File: src/rtl/ppa_bist.sv
// ppa_bist: self-test engine for the 16-bit parallel-prefix adder.
//   Drives A/B/Cin, then checks S/Cout against an internal 17-bit golden sum.
//   Runs six directed vectors, then NUM_RAND LFSR vectors.
//   Ports: clk/rst (async active-high), start pulse; dut_a/dut_b/dut_cin out to
//   the adder; dut_s/dut_cout back from it; busy/done/pass/err_count status;
//   fail_* hold the first failing vector and the outputs observed for it.
module ppa_bist #(
  parameter int          WIDTH    = 16,
  parameter int          NUM_RAND = 256,
  parameter int          SETTLE   = 1,
  parameter logic [15:0] SEED_A   = 16'hACE1,
  parameter logic [15:0] SEED_B   = 16'h1D2C,
  parameter int          ERR_W    = 8
) (
  input  logic             clk,
  input  logic             rst,
  input  logic             start,
  output logic [WIDTH-1:0] dut_a,
  output logic [WIDTH-1:0] dut_b,
  output logic             dut_cin,
  input  logic [WIDTH-1:0] dut_s,
  input  logic             dut_cout,
  output logic             busy,
  output logic             done,
  output logic             pass,
  output logic [ERR_W-1:0] err_count,
  output logic [15:0]      fail_idx,
  output logic [WIDTH-1:0] fail_a,
  output logic [WIDTH-1:0] fail_b,
  output logic             fail_cin,
  output logic [WIDTH-1:0] fail_s,
  output logic             fail_cout
);

  localparam logic [15:0] LAST_IDX   = 16'(6 + NUM_RAND - 1);
  // WAIT lasts SETTLE-1 cycles; the counter runs 0..SETTLE-2.
  localparam logic [15:0] WAIT_LAST  = 16'((SETTLE > 1) ? (SETTLE - 2) : 0);
  // An all-zero seed would lock the LFSR, so it is replaced by 1.
  localparam logic [15:0] SEED_A_EFF = (SEED_A == 16'h0000) ? 16'h0001 : SEED_A;
  localparam logic [15:0] SEED_B_EFF = (SEED_B == 16'h0000) ? 16'h0001 : SEED_B;

  typedef enum logic [2:0] {S_IDLE, S_DRIVE, S_WAIT, S_CHECK, S_DONE} state_t;

  state_t           state_q, state_d;
  logic [15:0]      idx_q, idx_d;
  logic [15:0]      wait_q, wait_d;
  logic [15:0]      lfsr_a_q, lfsr_a_d;
  logic [15:0]      lfsr_b_q, lfsr_b_d;
  logic [16:0]      gold_q, gold_d;
  logic [WIDTH-1:0] dut_a_q, dut_a_d;
  logic [WIDTH-1:0] dut_b_q, dut_b_d;
  logic             dut_cin_q, dut_cin_d;
  logic             busy_q, busy_d;
  logic             done_q, done_d;
  logic             pass_q, pass_d;
  logic [ERR_W-1:0] err_q, err_d;
  logic [15:0]      fail_idx_q, fail_idx_d;
  logic [WIDTH-1:0] fail_a_q, fail_a_d;
  logic [WIDTH-1:0] fail_b_q, fail_b_d;
  logic             fail_cin_q, fail_cin_d;
  logic [WIDTH-1:0] fail_s_q, fail_s_d;
  logic             fail_cout_q, fail_cout_d;

  logic [15:0] vec_a;
  logic [15:0] vec_b;
  logic        vec_cin;
  logic        accept;

  // Fibonacci LFSR, taps 16,14,13,11, shift left, feedback into bit 0.
  function automatic logic [15:0] lfsr_next(input logic [15:0] v);
    return {v[14:0], v[15] ^ v[13] ^ v[12] ^ v[10]};
  endfunction

  // Vector selection for the current index: directed table, else LFSRs.
  always_comb begin
    vec_a   = lfsr_a_q;
    vec_b   = lfsr_b_q;
    vec_cin = lfsr_a_q[0] ^ lfsr_b_q[15];
    if (idx_q < 16'd6) begin
      case (idx_q[2:0])
        3'd0: begin vec_a = 16'h0000; vec_b = 16'h0000; vec_cin = 1'b0; end
        3'd1: begin vec_a = 16'h0001; vec_b = 16'h0002; vec_cin = 1'b0; end
        3'd2: begin vec_a = 16'hFFFF; vec_b = 16'h0001; vec_cin = 1'b0; end
        3'd3: begin vec_a = 16'h1234; vec_b = 16'h5678; vec_cin = 1'b0; end
        3'd4: begin vec_a = 16'hAAAA; vec_b = 16'h5555; vec_cin = 1'b1; end
        3'd5: begin vec_a = 16'hFFFF; vec_b = 16'hFFFF; vec_cin = 1'b1; end
        default: ;
      endcase
    end
  end

  // DONE is entered while busy is still high; start is only taken once the
  // DONE state has published its status and dropped busy.
  assign accept = start && !busy_q && (state_q == S_IDLE || state_q == S_DONE);

  always_comb begin
    state_d     = state_q;
    idx_d       = idx_q;
    wait_d      = wait_q;
    lfsr_a_d    = lfsr_a_q;
    lfsr_b_d    = lfsr_b_q;
    gold_d      = gold_q;
    dut_a_d     = dut_a_q;
    dut_b_d     = dut_b_q;
    dut_cin_d   = dut_cin_q;
    busy_d      = busy_q;
    done_d      = done_q;
    pass_d      = pass_q;
    err_d       = err_q;
    fail_idx_d  = fail_idx_q;
    fail_a_d    = fail_a_q;
    fail_b_d    = fail_b_q;
    fail_cin_d  = fail_cin_q;
    fail_s_d    = fail_s_q;
    fail_cout_d = fail_cout_q;

    if (accept) begin
      state_d     = S_DRIVE;
      idx_d       = 16'd0;
      wait_d      = 16'd0;
      lfsr_a_d    = SEED_A_EFF;
      lfsr_b_d    = SEED_B_EFF;
      busy_d      = 1'b1;
      done_d      = 1'b0;
      pass_d      = 1'b0;
      err_d       = '0;
      fail_idx_d  = 16'd0;
      fail_a_d    = '0;
      fail_b_d    = '0;
      fail_cin_d  = 1'b0;
      fail_s_d    = '0;
      fail_cout_d = 1'b0;
    end else begin
      case (state_q)
        S_DRIVE: begin
          dut_a_d   = vec_a;
          dut_b_d   = vec_b;
          dut_cin_d = vec_cin;
          gold_d    = {1'b0, vec_a} + {1'b0, vec_b} + {16'd0, vec_cin};
          // LFSRs step after the random vector has been taken from them.
          if (idx_q >= 16'd6) begin
            lfsr_a_d = lfsr_next(lfsr_a_q);
            lfsr_b_d = lfsr_next(lfsr_b_q);
          end
          wait_d  = 16'd0;
          state_d = (SETTLE == 1) ? S_CHECK : S_WAIT;
        end
        S_WAIT: begin
          if (wait_q == WAIT_LAST) begin
            state_d = S_CHECK;
          end else begin
            wait_d = wait_q + 16'd1;
          end
        end
        S_CHECK: begin
          if ({dut_cout, dut_s} != gold_q) begin
            if (err_q != '1) begin
              err_d = err_q + ERR_W'(1);
            end
            // err_count never returns to zero mid-run, so zero marks "no
            // failure captured yet".
            if (err_q == '0) begin
              fail_idx_d  = idx_q;
              fail_a_d    = dut_a_q;
              fail_b_d    = dut_b_q;
              fail_cin_d  = dut_cin_q;
              fail_s_d    = dut_s;
              fail_cout_d = dut_cout;
            end
          end
          if (idx_q == LAST_IDX) begin
            state_d = S_DONE;
          end else begin
            idx_d   = idx_q + 16'd1;
            state_d = S_DRIVE;
          end
        end
        S_DONE: begin
          busy_d = 1'b0;
          done_d = 1'b1;
          pass_d = (err_q == '0);
        end
        default: ;
      endcase
    end
  end

  always_ff @(posedge clk or posedge rst) begin
    if (rst) begin
      state_q     <= S_IDLE;
      idx_q       <= 16'd0;
      wait_q      <= 16'd0;
      lfsr_a_q    <= SEED_A_EFF;
      lfsr_b_q    <= SEED_B_EFF;
      gold_q      <= 17'd0;
      dut_a_q     <= '0;
      dut_b_q     <= '0;
      dut_cin_q   <= 1'b0;
      busy_q      <= 1'b0;
      done_q      <= 1'b0;
      pass_q      <= 1'b0;
      err_q       <= '0;
      fail_idx_q  <= 16'd0;
      fail_a_q    <= '0;
      fail_b_q    <= '0;
      fail_cin_q  <= 1'b0;
      fail_s_q    <= '0;
      fail_cout_q <= 1'b0;
    end else begin
      state_q     <= state_d;
      idx_q       <= idx_d;
      wait_q      <= wait_d;
      lfsr_a_q    <= lfsr_a_d;
      lfsr_b_q    <= lfsr_b_d;
      gold_q      <= gold_d;
      dut_a_q     <= dut_a_d;
      dut_b_q     <= dut_b_d;
      dut_cin_q   <= dut_cin_d;
      busy_q      <= busy_d;
      done_q      <= done_d;
      pass_q      <= pass_d;
      err_q       <= err_d;
      fail_idx_q  <= fail_idx_d;
      fail_a_q    <= fail_a_d;
      fail_b_q    <= fail_b_d;
      fail_cin_q  <= fail_cin_d;
      fail_s_q    <= fail_s_d;
      fail_cout_q <= fail_cout_d;
    end
  end

  assign dut_a     = dut_a_q;
  assign dut_b     = dut_b_q;
  assign dut_cin   = dut_cin_q;
  assign busy      = busy_q;
  assign done      = done_q;
  assign pass      = pass_q;
  assign err_count = err_q;
  assign fail_idx  = fail_idx_q;
  assign fail_a    = fail_a_q;
  assign fail_b    = fail_b_q;
  assign fail_cin  = fail_cin_q;
  assign fail_s    = fail_s_q;
  assign fail_cout = fail_cout_q;

endmodule

File: config.mk
export PLATFORM = ihp-sg13g2
export DESIGN_NAME = ppa_bist
export DESIGN_NICKNAME = d
export VERILOG_FILES = /design/src/rtl/ppa_bist.sv
export SDC_FILE = /design/constraint.sdc
export NUM_CORES = 1
export LEC_CHECK = 0
export ABC_AREA = 1
export BUFFER_PORTS_ARGS = -buffer_cell sg13g2_buf_4
export CORE_UTILIZATION = 52
export CTS_CLUSTER_DIAMETER = 60
export DETAILED_ROUTE_END_ITERATION = 10
export GPL_TIMING_DRIVEN = 0
export PLACE_DENSITY = 0.79
export SYNTH_ARGS = -nofsm -noshare
export SYNTH_HDL_FRONTEND = slang
export SYNTH_SLANG_ARGS = --single-unit
File: constraint.sdc
create_clock -name clk -period 4.1 [get_ports clk]
set_input_delay 0.82 -clock clk [delete_from_list [all_inputs] [get_ports clk]]
set_output_delay 0.82 -clock clk [all_outputs]
set_load 0.01 [all_outputs]
==> metrics.md, run 1 <==
| Metric | Value |
|---|---|
| Critical path class | flip-flop to flip-flop |
| Initial Utilization | 0.530 |
| RSZ-0062 raised after global routing | no |
| GPL Wtd Cong | about 0.45 |
| Critical Path Fanout Max | 8 |
| Die area | between 0.04 and 0.05 mm2 |
| Tap cells | 0 |
| Most common cell after layout, fill and taps aside | dfrbpq_1 |
| Resized Gates After CTS | 0 |
| Io pins | 130 |
| Leakage power | ~850 nW |
| Number of global-route vias before repair | around 8200 |
| CTS buffer count | around 50 |
| R2R Setup Slk | 1160 ps |
| Syn avg cell area | 15.5 um2 |
| Fin. max-slew vios | 0 |
| Area contributors post-synth | dfrbpq_1 56%, nand2_1 6.6%, o21ai_1 6.4% |
| Global-route wire length before repair | 57000 um |
| Relative slew margins | 0.873 |
| VDD IR max | 3.71 mV |
| Flops & latches, synth | roughly 190 |
| CORE AREA | approximately 0.032 mm2 |
| R2R Path Start | idx_q[12]$_DFFE_PP0P_ |
| GRT overflow | 0 |
| Share of cells above drive strength 1 | 0.167 |
| IO buf count | between 100 and 150 |
| Clock latency on the worst-skew pair | between 300 and 400 ps |
| CTS root buffer | buf_8 |
| Nets@finish | between 1000 and 1500 |
| Status | finished, violations left |
| Register area share after synthesis | 0.563 |
| Layout area overhead | 23.2% |
| Postcts setup bufs | 0 |
| Final Skew | a little over 10 ps |
| Die extent in y | 215 um |
| Final worst path period need | 2940 ps |
| Initial antenna violation count | 0 |
| Worst-path clk slew | about 30 ps |
| Wire per inst | about 28 um |
| Worst reg-to-reg path cell count | 21 |
| Chip width | approximately 220 um |
| Synth Instances | between 1000 and 1500 |
| F_max | around 0.34 GHz |
| RR Endpoint | gold_q[14]$_DFFE_PP0P_ |
| Max-fanout violation count | 1 |
| Synth Net Count | roughly 1100 |
| Starting DRT DRC Count | between 400 and 500 |
| Final period utilization | 0.717 |
| Synth cell types | 33 |
| Clk sink count | a little under 200 |
| Antenna fix cells | 0 |
| Max_cap viols | 0 |
| Via count | ~8200 |
| Setup TNS | 0 ps |
| Router iterations before antenna repair | 5 |
| Most frequent cells in the layout | 194 x dfrbpq_1, 154 x nand2_1, 153 x inv_1 |
| CTS tree | built |
| CP Capture Point | gold_q[14]$_DFFE_PP0P_ |
| Synthesized area | 0.0169 mm2 |
| Synth top area share | 0.563 |
| Final Util | 0.653 |
| WL final | roughly 37000 um |
| Vias per std cell | ~6.1 |
| Max Buffers Root-to-Sink | 3 |
| Hold Crit Class | flip-flop to flip-flop |
| DRC Markers | 0 |
| Worst setup SP type | flip-flop |
| Pwr/cell area | between 200 and 250 mW/mm2 |
| Synth Warn # | 1 |
| Post-synth top area cell | dfrbpq_1 |
| Failing checks | max-fanout violations |
| Cts-stage hold buffer count | 0 |
| Post-route ant nets | 0 |
| Overall Global Routing Usage | 0.107 |
| Largest net degree at the start of global routing | 17 |
| Rows | 47 |
| Critical path endpoint category | flip-flop |
| CP required | between 4000 and 5000 ps |
| Worst-Margin Slew | 319 ps |
| Finish-stage setup viols | 0 |
| Crit path arrival time | 3190 ps |
| Launch point of the critical path | idx_q[12]$_DFFE_PP0P_ |
| # H-tree levels | 5 |
| Detail Placement HPWL | between 20000 and 30000 um |
| Hold Vio Cnt, Final | 0 |
[layout make-up]
type	count	area, um2
clock inverters	2	10.9
fillers	1540	11100
multi-input cells	695	6170
clock buffers	49	1500
repair buffers	203	2410
flip-flops and latches	194	9500
inverters	157	869
plain buffers	41	354
[logic make-up after synthesis]
logic type,count (synthesis),synth area share
XOR/XNOR,24,0.0206
AND/OR/NAND/NOR,435,0.211
buffers and inverters,198,0.0723
multiplexers,1,0.00107
flip-flops,194,0.563
AO/OA/AOI/OAI,235,0.132
[cell usage after synthesis (all sizes together)]
library cell,instances
nand2b,9
xnor2,13
a21o,13
inv,157
mux2,1
a221oi,4
dfrbpq,194
nor2b,16
nor2,132
buf,41
nor4,9
xor2,11
a22oi,7
nand3,34
and2,1
nand3b,6
and4,1
nor3,37
nand2,177
and3,2
a21oi,91
o21ai,120
nand4,10
or2,1
[critical path, stage by stage (launching register included)]
cell	delay, ps
dfrbpq_1	190
nor2_1	110
nand2_2	90
nor2_2	110
nand2_2	150
buf_8	120
buf_1	160
buf_4	120
buf_1	150
buf_1	140
buf_1	170
buf_1	140
buf_1	170
a21oi_1	250
nor2_1	130
nor2_1	150
and2_1	120
nand3_1	100
nand2_1	60
nand2_2	60
nand3_1	60
nand2_1	60
[how the worst min path moves through the flow]
stage                                  start                        to  slack [ps]  depth (start not counted)
floorplan            lfsr_a_q[0]$_DFFE_PP1P_   lfsr_a_q[0]$_DFFE_PP1P_         270                          2
global placement     lfsr_b_q[7]$_DFFE_PP0P_   lfsr_b_q[8]$_DFFE_PP1P_         270                          1
detailed placement   lfsr_b_q[7]$_DFFE_PP0P_   lfsr_b_q[8]$_DFFE_PP1P_         280                          1
CTS                   fail_s[10]$_DFFE_PP0P_    fail_s[10]$_DFFE_PP0P_         290                          2
global route           fail_s[4]$_DFFE_PP0P_     fail_s[4]$_DFFE_PP0P_         300                          2
finish              fail_idx[10]$_DFFE_PP0P_  fail_idx[10]$_DFFE_PP0P_         290                          2
[per-stage QoR]
stage / hold slack, ps / power [W] / setup slack [ps] / instance area, um2 / std cells
final: 292 / 0.00430 / 1160 / 20800 / 1341
after CTS: 293 / 0.00430 / 1180 / 20800 / 1341
after floorplan: 267 / 0.00256 / 1400 / 16900 / 1087
after global placement: 275 / 0.00258 / 683 / 18800 / 1216
after detailed placement: 283 / 0.00258 / 929 / 19300 / 1290
after global routing: 302 / 0.00439 / 883 / 20800 / 1341
[routing by layer]
layer,track usage,wire (um),up-vias
Metal5,0,26,-
Metal4,0.00209,1720,8
Metal3,0.172,16700,289
Metal2,0.265,18700,3731
Metal1,-,-,4185
[power by group]
group          total [W]  switching (W)  internal [W]
clock            0.00174       0.000578       0.00116
sequential       0.00251              0       0.00251
combinational  0.0000530      0.0000361     0.0000168
total            0.00430       0.000614       0.00368
[sequential cells by signal (all words and copies together), names as in the netlist, 3 cells and up]
signal	flops
err_count	8
wait_q	16
lfsr_a_q	16
state_q	3
fail_a	16
fail_s	16
idx_q	16
dut_a	16
fail_idx	16
dut_b	16
lfsr_b_q	16
fail_b	16
gold_q	17
No activity file was read; power rests on OpenSTA's default activity.
==> inputs of run 2 (changes only) <==
==> config.mk (replaced) <==
export PLATFORM = ihp-sg13g2
export DESIGN_NAME = ppa_bist
export DESIGN_NICKNAME = d
export VERILOG_FILES = /design/src/rtl/ppa_bist.sv
export SDC_FILE = /design/constraint.sdc
export NUM_CORES = 1
export LEC_CHECK = 0
export ABC_AREA = 0
export BUFFER_PORTS_ARGS = -buffer_cell sg13g2_buf_4
export CORE_UTILIZATION = 53
export CTS_CLUSTER_DIAMETER = 60
export DETAILED_ROUTE_END_ITERATION = 10
export GPL_TIMING_DRIVEN = 0
export PLACE_DENSITY = 0.8
export SYNTH_ARGS = -nofsm -noshare
export SYNTH_HDL_FRONTEND = slang
export SYNTH_SLANG_ARGS = --single-unit
==> constraint.sdc (replaced) <==
create_clock -name clk -period 2.4 [get_ports clk]
set_input_delay 0.48 -clock clk [delete_from_list [all_inputs] [get_ports clk]]
set_output_delay 0.48 -clock clk [all_outputs]
set_load 0.01 [all_outputs]
==> metrics.md, run 2 <==
| Metric | Value |
|---|---|
| Antenna fix cells | 0 (unchanged) |
| Worst-path clk slew | 30 ps (about the same) |
| # H-tree levels | 5 (unchanged) |
| Area contributors post-synth | dfrbpq_1 51%, nand2_1 8.3%, a21oi_1 5.2% |
| Critical path class | flip-flop to flip-flop |
| Pre-CTS setup slack | -316 ps (-1240 ps) |
| Commonest cells in the netlist | 211 x nand2_1, 194 x dfrbpq_1, 106 x a21oi_1, 98 x o21ai_1, 94 x nor2_1 |
| Slowest cell on crit path | nor4_2 |
| Synthesized area | 0.0185 mm2 (+9.4%) |
| Critical-path cell list | buf_8 > nor4_2 > buf_1 > nand4_1 > buf_4 > buf_1 > a22oi_1 > nand2b_2 > a221oi_1 > buf_2 > nand3b_1 > a21oi_2 > nor4_2 > buf_2 > o21ai_1 > a21o_1 |
| VDD IR max | 18.6 mV (+400%) |
| Finish-stage setup viols | 0 (unchanged) |
| Initial antenna violation count | 0 (unchanged) |
| Syn avg cell area | 15.9 um2 (+2.6%) |
| Post-route ant nets | 0 (unchanged) |
| Worst hold path stage count | 3 (+1) |
| R2R Setup Slk | 80 ps (-1080 ps) |
| Global-route wire length before repair | 67100 um (+18%) |
| Overall Global Routing Usage | 0.119 (+0.0112) |
| Chip width | 222 um (+3.0%) |
| Synth Warn # | 1 (unchanged) |
| Flops & latches, synth | 194 (unchanged) |
| IO buf count | 129 (unchanged) |
| CTS buffer count | 49 (unchanged) |
| Largest Register | gold_q |
| Post-synth top area cell | dfrbpq_1 |
| Final period utilization | 0.968 (+0.251) |
| Hold Crit Class | input port to flip-flop |
| Setup TNS | 0 ps (unchanged) |
| RR Endpoint | gold_q[16]$_DFFE_PP0P_ |
| Number of global-route vias before repair | 9350 (+15%) |
| Max-fanout violation count | 1 (unchanged) |
| Worst hold endpoint | fail_s[6]$_DFFE_PP0P_ |
| Final worst path period need | 2320 ps (-617 ps) |
| Pwr/cell area | 661 mW/mm2 (+220%) |
| WHS | 283 ps (-8.71 ps) |
| Worst-Margin Slew | 494 ps (+176 ps) |
| Starting DRT DRC Count | 759 (+64%) |
| Die extent in y | 222 um (+3.0%) |
| Register area share after synthesis | 0.514 (-0.0485) |
| Worst setup SP type | flip-flop |
| Fin worst setup slack | 76.9 ps (-1080 ps) |
| Die area | 0.0492 mm2 (+6.2%) |
| GRT overflow | 0 (unchanged) |
| Io pins | 130 (unchanged) |
| Synth cell types | 35 (+6.1%) |
| CORE AREA | 0.0345 mm2 (+8.2%) |
| CTS root buffer | buf_8 |
| Max reg flops | 17 (unchanged) |
| Crit-path max cell delay | 250 ps (about the same) |
| Wire per inst | 30.2 um (+8.9%) |
| Layout area overhead | 24.2% |
| WL final | 44500 um (+20%) |
| Nets@finish | 1492 (+9.6%) |
| F_max | 0.430 GHz (+27%) |
| Fin. max-slew vios | 0 (unchanged) |
| Failing checks | max-fanout violations |
| Status | finished, violations left |
| Relative slew margins | 0.803 (-0.0701) |
| Multi-input logic area | 0.00784 mm2 (+27%) |
| Tap cells | 0 (unchanged) |
| Most frequent cells in the layout | 210 x nand2_1, 199 x buf_1, 194 x dfrbpq_1 |
| Synth Net Count | 1179 (+6.5%) |
| HP Start | dut_s[6] |
| GPL Wtd Cong | 0.500 (+10%) |
| Share of cells above drive strength 1 | 0.164 (-0.00332) |
| Via count | 9627 (+17%) |
| Clk sink count | 194 (unchanged) |
| Wire length on Metal2 | 21100 um (+13%) |
| R2R Path Start | idx_q[12]$_DFFE_PP0P_ |
| Rows | 49 (+4.3%) |
| Worst reg-to-reg path cell count | 16 (-24%) |
| Crit path arrival time | 2580 ps (-610 ps) |
| Critical path endpoint category | flip-flop |
| Critical Path Fanout Max | 6 (-2) |
| Detail Placement HPWL | 34000 um (+16%) |
| Vias per std cell | 6.54 (+6.8%) |
| Most common cell after layout, fill and taps aside | nand2_1 |
| DRC Markers | 0 (unchanged) |
| Wire length on Metal4 | 4100 um (+140%) |
| Register area | 0.00950 mm2 (unchanged) |
| Initial Utilization | 0.536 (+0.00623) |
| Max_cap viols | 0 (unchanged) |
| Count leader, synth | nand2_1 |
| Max Buffers Root-to-Sink | 3 (unchanged) |
| Clock latency on the worst-skew pair | 380 ps (about the same) |
| Largest net degree at the start of global routing | 17 (unchanged) |
| Leakage power | 894 nW (+5.5%) |
| Metal3 WL | 19100 um (+14%) |
| Router iterations before antenna repair | 4 (-1) |
| Hold Vio Cnt, Final | 0 (unchanged) |
| Fillers | 1642 (+6.6%) |
| Synth top area share | 0.514 (-0.0485) |
| Final Skew | 7.07 ps (-3.20 ps) |
| Synth Instances | 1159 (+6.6%) |
| CTS tree | built |
| CP required | 2660 ps (-1690 ps) |
| Post-synth top flop | dfrbpq_1 |
## run 2: cell types whose count changed in the layout (fill, tap and decap cells not counted), moves of 22 or more
cell / delta
nand3_1: +25
inv_1: -112
o21ai_1: -22
nand2_1: +56
buf_1: +90
xnor2_1: +38
buf_2: +22
nor2_1: -36
## run 2: layout make-up
type,count,share of cell area
Multi-Input combinational cell,818,0.341
Inverter,41,0.00988
Clock buffer,49,0.0655
Buffer,105,0.0422
Clock inverter,2,0.000474
Sequential cell,194,0.414
Timing Repair Buffer,263,0.127
## run 2: worst max-delay path, delay by kind of cell, from the launching register on
family | cells | cell delay (ps)
compound gates | 5 | 620
simple gates | 5 | 720
buf+inv | 6 | 680
flops | 1 | 180
## run 2: worst max-delay path by stage
stage	startpoint	end
2_1_floorplan	rst	busy$_DFFE_PP0P_
3_3_place_gp	rst	fail_s[11]$_DFFE_PP0P_
3_5_place_dp	dut_s[14]	fail_b[3]$_DFFE_PP0P_
4_1_cts	idx_q[13]$_DFFE_PP0P_	gold_q[2]$_DFFE_PP0P_
5_1_grt	idx_q[12]$_DFFE_PP0P_	gold_q[14]$_DFFE_PP0P_
6_report	idx_q[12]$_DFFE_PP0P_	gold_q[16]$_DFFE_PP0P_
## run 2: layer usage
| layer | vias to the layer above | part of all wire | global-route usage |
|---|---|---|---|
| Metal1 | 4674 | - | - |
| Metal2 | 4400 | 0.48 | 0.289 |
| Metal3 | 534 | 0.43 | 0.182 |
| Metal4 | 19 | 0.092 | 0.0148 |
| Metal5 | - | 0.0028 | 0 |
## run 2: kinds of logic after synthesis
group | share of synthesized area
AO/OA/AOI/OAI | 0.128
AND/OR/NAND/NOR | 0.215
multiplexers | 0.0137
flip-flops | 0.514
buffers and inverters | 0.0650
XOR/XNOR | 0.0636
## run 2: stage by stage
stage               cells  power (W)   util  cell area (um2)
floorplan            1159    0.00976      -            18500
global placement     1288     0.0116  0.590            20400
detailed placement   1385     0.0119  0.611            21100
CTS                  1445     0.0149  0.657            22700
global route         1472     0.0159  0.666            23000
finish               1472     0.0152  0.666            23000
## run 2: power by group
part / internal, W / total [W] / switching [W]
clock network: 0.00198 / 0.00299 / 0.00101
logic: 0.00248 / 0.00542 / 0.00294
registers: 0.00618 / 0.00676 / 0.000586
## run 2: repair_timing
item	4_1_cts	5_1_grt
setup buffers	9	28
setup endpoints to repair	39	71
hold buffers	0	0
gates resized for setup	9	22
pin swaps	6	16
==> inputs of run 3 (changes only) <==
--- a/config.mk
+++ b/config.mk
@@ -12,6 +12,7 @@
 export DETAILED_ROUTE_END_ITERATION = 10
 export GPL_TIMING_DRIVEN = 0
 export PLACE_DENSITY = 0.8
+export RECOVER_POWER = 25
 export SYNTH_ARGS = -nofsm -noshare
 export SYNTH_HDL_FRONTEND = slang
 export SYNTH_SLANG_ARGS = --single-unit
==> metrics.md, run 3 (same netlist as run 2, synthesis figures left out) <==
| Metric | Value |
|---|---|
| Number of global-route vias before repair | 9350 (unchanged) |
| Finish-stage setup viols | 0 (unchanged) |
| Fin worst setup slack | 76.6 ps (-0.300 ps) |
| Metal2 Use GR | 0.289 (unchanged) |
| WL final | 44500 um (about the same) |
| Global-route wire length before repair | 67100 um (unchanged) |
| Max reg flops | 17 (unchanged) |
| F_max | 0.430 GHz (about the same) |
| Gr busiest metal | Metal2 |
| Largest net degree at the start of global routing | 17 (unchanged) |
| Hold Vio Cnt, Final | 0 (unchanged) |
| Critical Path Fanout Max | 6 (unchanged) |
| Post-route ant nets | 0 (unchanged) |
| Max_cap viols | 0 (unchanged) |
| Fin. max-slew vios | 0 (unchanged) |
| Tap cells | 0 (unchanged) |
| Multi-input logic area | 0.00784 mm2 (unchanged) |
| Overall Global Routing Usage | 0.119 (unchanged) |
| CTS buffer count | 49 (unchanged) |
| Initial antenna violation count | 0 (unchanged) |
| Leakage power | 893 nW (about the same) |
| Vias per std cell | 6.54 (about the same) |
| Clock latency on the worst-skew pair | 380 ps (about the same) |
| Starting DRT DRC Count | 759 (unchanged) |
| Crit path arrival time | 2580 ps (about the same) |
| Most frequent cells in the layout | 210 x nand2_1, 199 x buf_1, 194 x dfrbpq_1 |
| Worst-path clk slew | 30 ps (about the same) |
| Hold Crit Class | input port to flip-flop |
| CORE AREA | 0.0345 mm2 (unchanged) |
| Register area | 0.00950 mm2 (unchanged) |
| Worst reg-to-reg path cell count | 16 (unchanged) |
| Initial Utilization | 0.536 (unchanged) |
| Via count | 9628 (+0.010%) |
| GR Layer Usage Metal4 | 0.0148 (unchanged) |
| Final period utilization | 0.968 (about the same) |
| Cts-stage hold buffer count | 0 (unchanged) |
| Status | finished, violations left |
| Largest Register | gold_q |
| Max Buffers Root-to-Sink | 3 (unchanged) |
| CTS tree | built |
| Relative slew margins | 0.803 (about the same) |
| Final worst path period need | 2320 ps (+0.300 ps) |
| Failing checks | max-fanout violations |
| # H-tree levels | 5 (unchanged) |
| GPL Wtd Cong | 0.500 (unchanged) |
| Io pins | 130 (unchanged) |
| GRT overflow | 0 (unchanged) |
| Die extent in y | 222 um (unchanged) |
| Pwr/cell area | 661 mW/mm2 (about the same) |
| Tot Pwr | 0.0152 W (unchanged) |
| Layout area overhead | 24.2% (about the same) |
| Detail Placement HPWL | 34000 um (unchanged) |
| Wire per inst | 30.2 um (about the same) |
| VDD IR max | 18.6 mV (unchanged) |
| Max-fanout violation count | 1 (unchanged) |
| Final Skew | 7.07 ps (-0.0000300 ps) |
| Metal3 Use GR | 0.182 (unchanged) |
| CTS root buffer | buf_8 |
| Critical path endpoint category | flip-flop |
| Rows | 49 (unchanged) |
| Fillers | 1642 (unchanged) |
| DRC Markers | 0 (unchanged) |
| Worst setup SP type | flip-flop |
| Chip width | 222 um (unchanged) |
| Pre-CTS setup slack | -316 ps (unchanged) |
| Router iterations before antenna repair | 4 (unchanged) |
| Worst hold path stage count | 3 (unchanged) |
| Setup TNS | 0 ps (unchanged) |
| Cell Area, Placed | 0.0211 mm2 (unchanged) |
| IO buf count | 129 (unchanged) |
| Share of cells above drive strength 1 | 0.162 (-0.00136) |
| Antenna fix cells | 0 (unchanged) |
| Nets@finish | 1492 (unchanged) |
| Worst-Margin Slew | 494 ps (-0.111 ps) |
| Die area | 0.0492 mm2 (unchanged) |
| Clk sink count | 194 (unchanged) |
| Cell area after layout | 0.0230 mm2 (about the same) |
| Most common cell after layout, fill and taps aside | nand2_1 |
| CP required | 2660 ps (about the same) |
| Critical path class | flip-flop to flip-flop |
-- run 3: per-layer routing --
layer	routed length [um]	up-vias
Metal5	109	-
Metal4	4100	19
Metal2	21100	4401
Metal1	-	4674
Metal3	19100	534
-- run 3: worst paths after layout --
path                                  startpoint                 endpoint  slack, ps
setup / recovery           idx_q[12]$_DFFE_PP0P_   gold_q[16]$_DFFE_PP0P_         80
hold / removal                          dut_s[6]    fail_s[6]$_DFFE_PP0P_        280
setup reg to reg           idx_q[12]$_DFFE_PP0P_   gold_q[16]$_DFFE_PP0P_         80
hold reg to reg            gold_q[1]$_DFFE_PP0P_    gold_q[1]$_DFFE_PP0P_        290
max in group asynchronous                    rst  lfsr_a_q[2]$_DFFE_PP0P_        850
min in group asynchronous                    rst    gold_q[9]$_DFFE_PP0P_        710
-- run 3: through the flow --
stage	hold WS (ps)	std cells	util
2_1_floorplan	267	1159	-
3_5_place_dp	285	1385	0.611
3_3_place_gp	279	1288	0.590
5_1_grt	253	1472	0.666
4_1_cts	244	1445	0.657
6_report	283	1472	0.666
-- run 3: report_power, final --
part           switching, W  internal (W)  total [W]
Combinational       0.00294       0.00248    0.00542
Sequential         0.000586       0.00618    0.00676
Clock               0.00101       0.00198    0.00299
-- run 3: worst max-delay path: stages (launching register included) --
cell      delay [ps]
dfrbpq_1         180
buf_8             80
nor4_2           250
buf_1            130
nand4_1          100
buf_4            130
buf_1             90
a22oi_1          250
nand2b_2         100
a221oi_1         140
buf_2            120
nand3b_1          90
a21oi_2           40
nor4_2           180
buf_2            130
o21ai_1           60
a21o_1           130
-- run 3: what timing repair did --
action | in CTS | in global routing
pin swaps | 6 | 16
resized for setup | 9 | 22
cloned | 0 | 0
setup buffers | 9 | 28
setup endpoints to repair | 39 | 71
-- run 3: cell type report --
| class | instances | share of cell area |
|---|---|---|
| Clock buffer | 49 | 0.0655 |
| Timing Repair Buffer | 263 | 0.127 |
| Buffer | 105 | 0.0422 |
| Sequential cell | 194 | 0.414 |
| Multi-Input combinational cell | 818 | 0.341 |
| Clock inverter | 2 | 0.000474 |
| Inverter | 41 | 0.00980 |
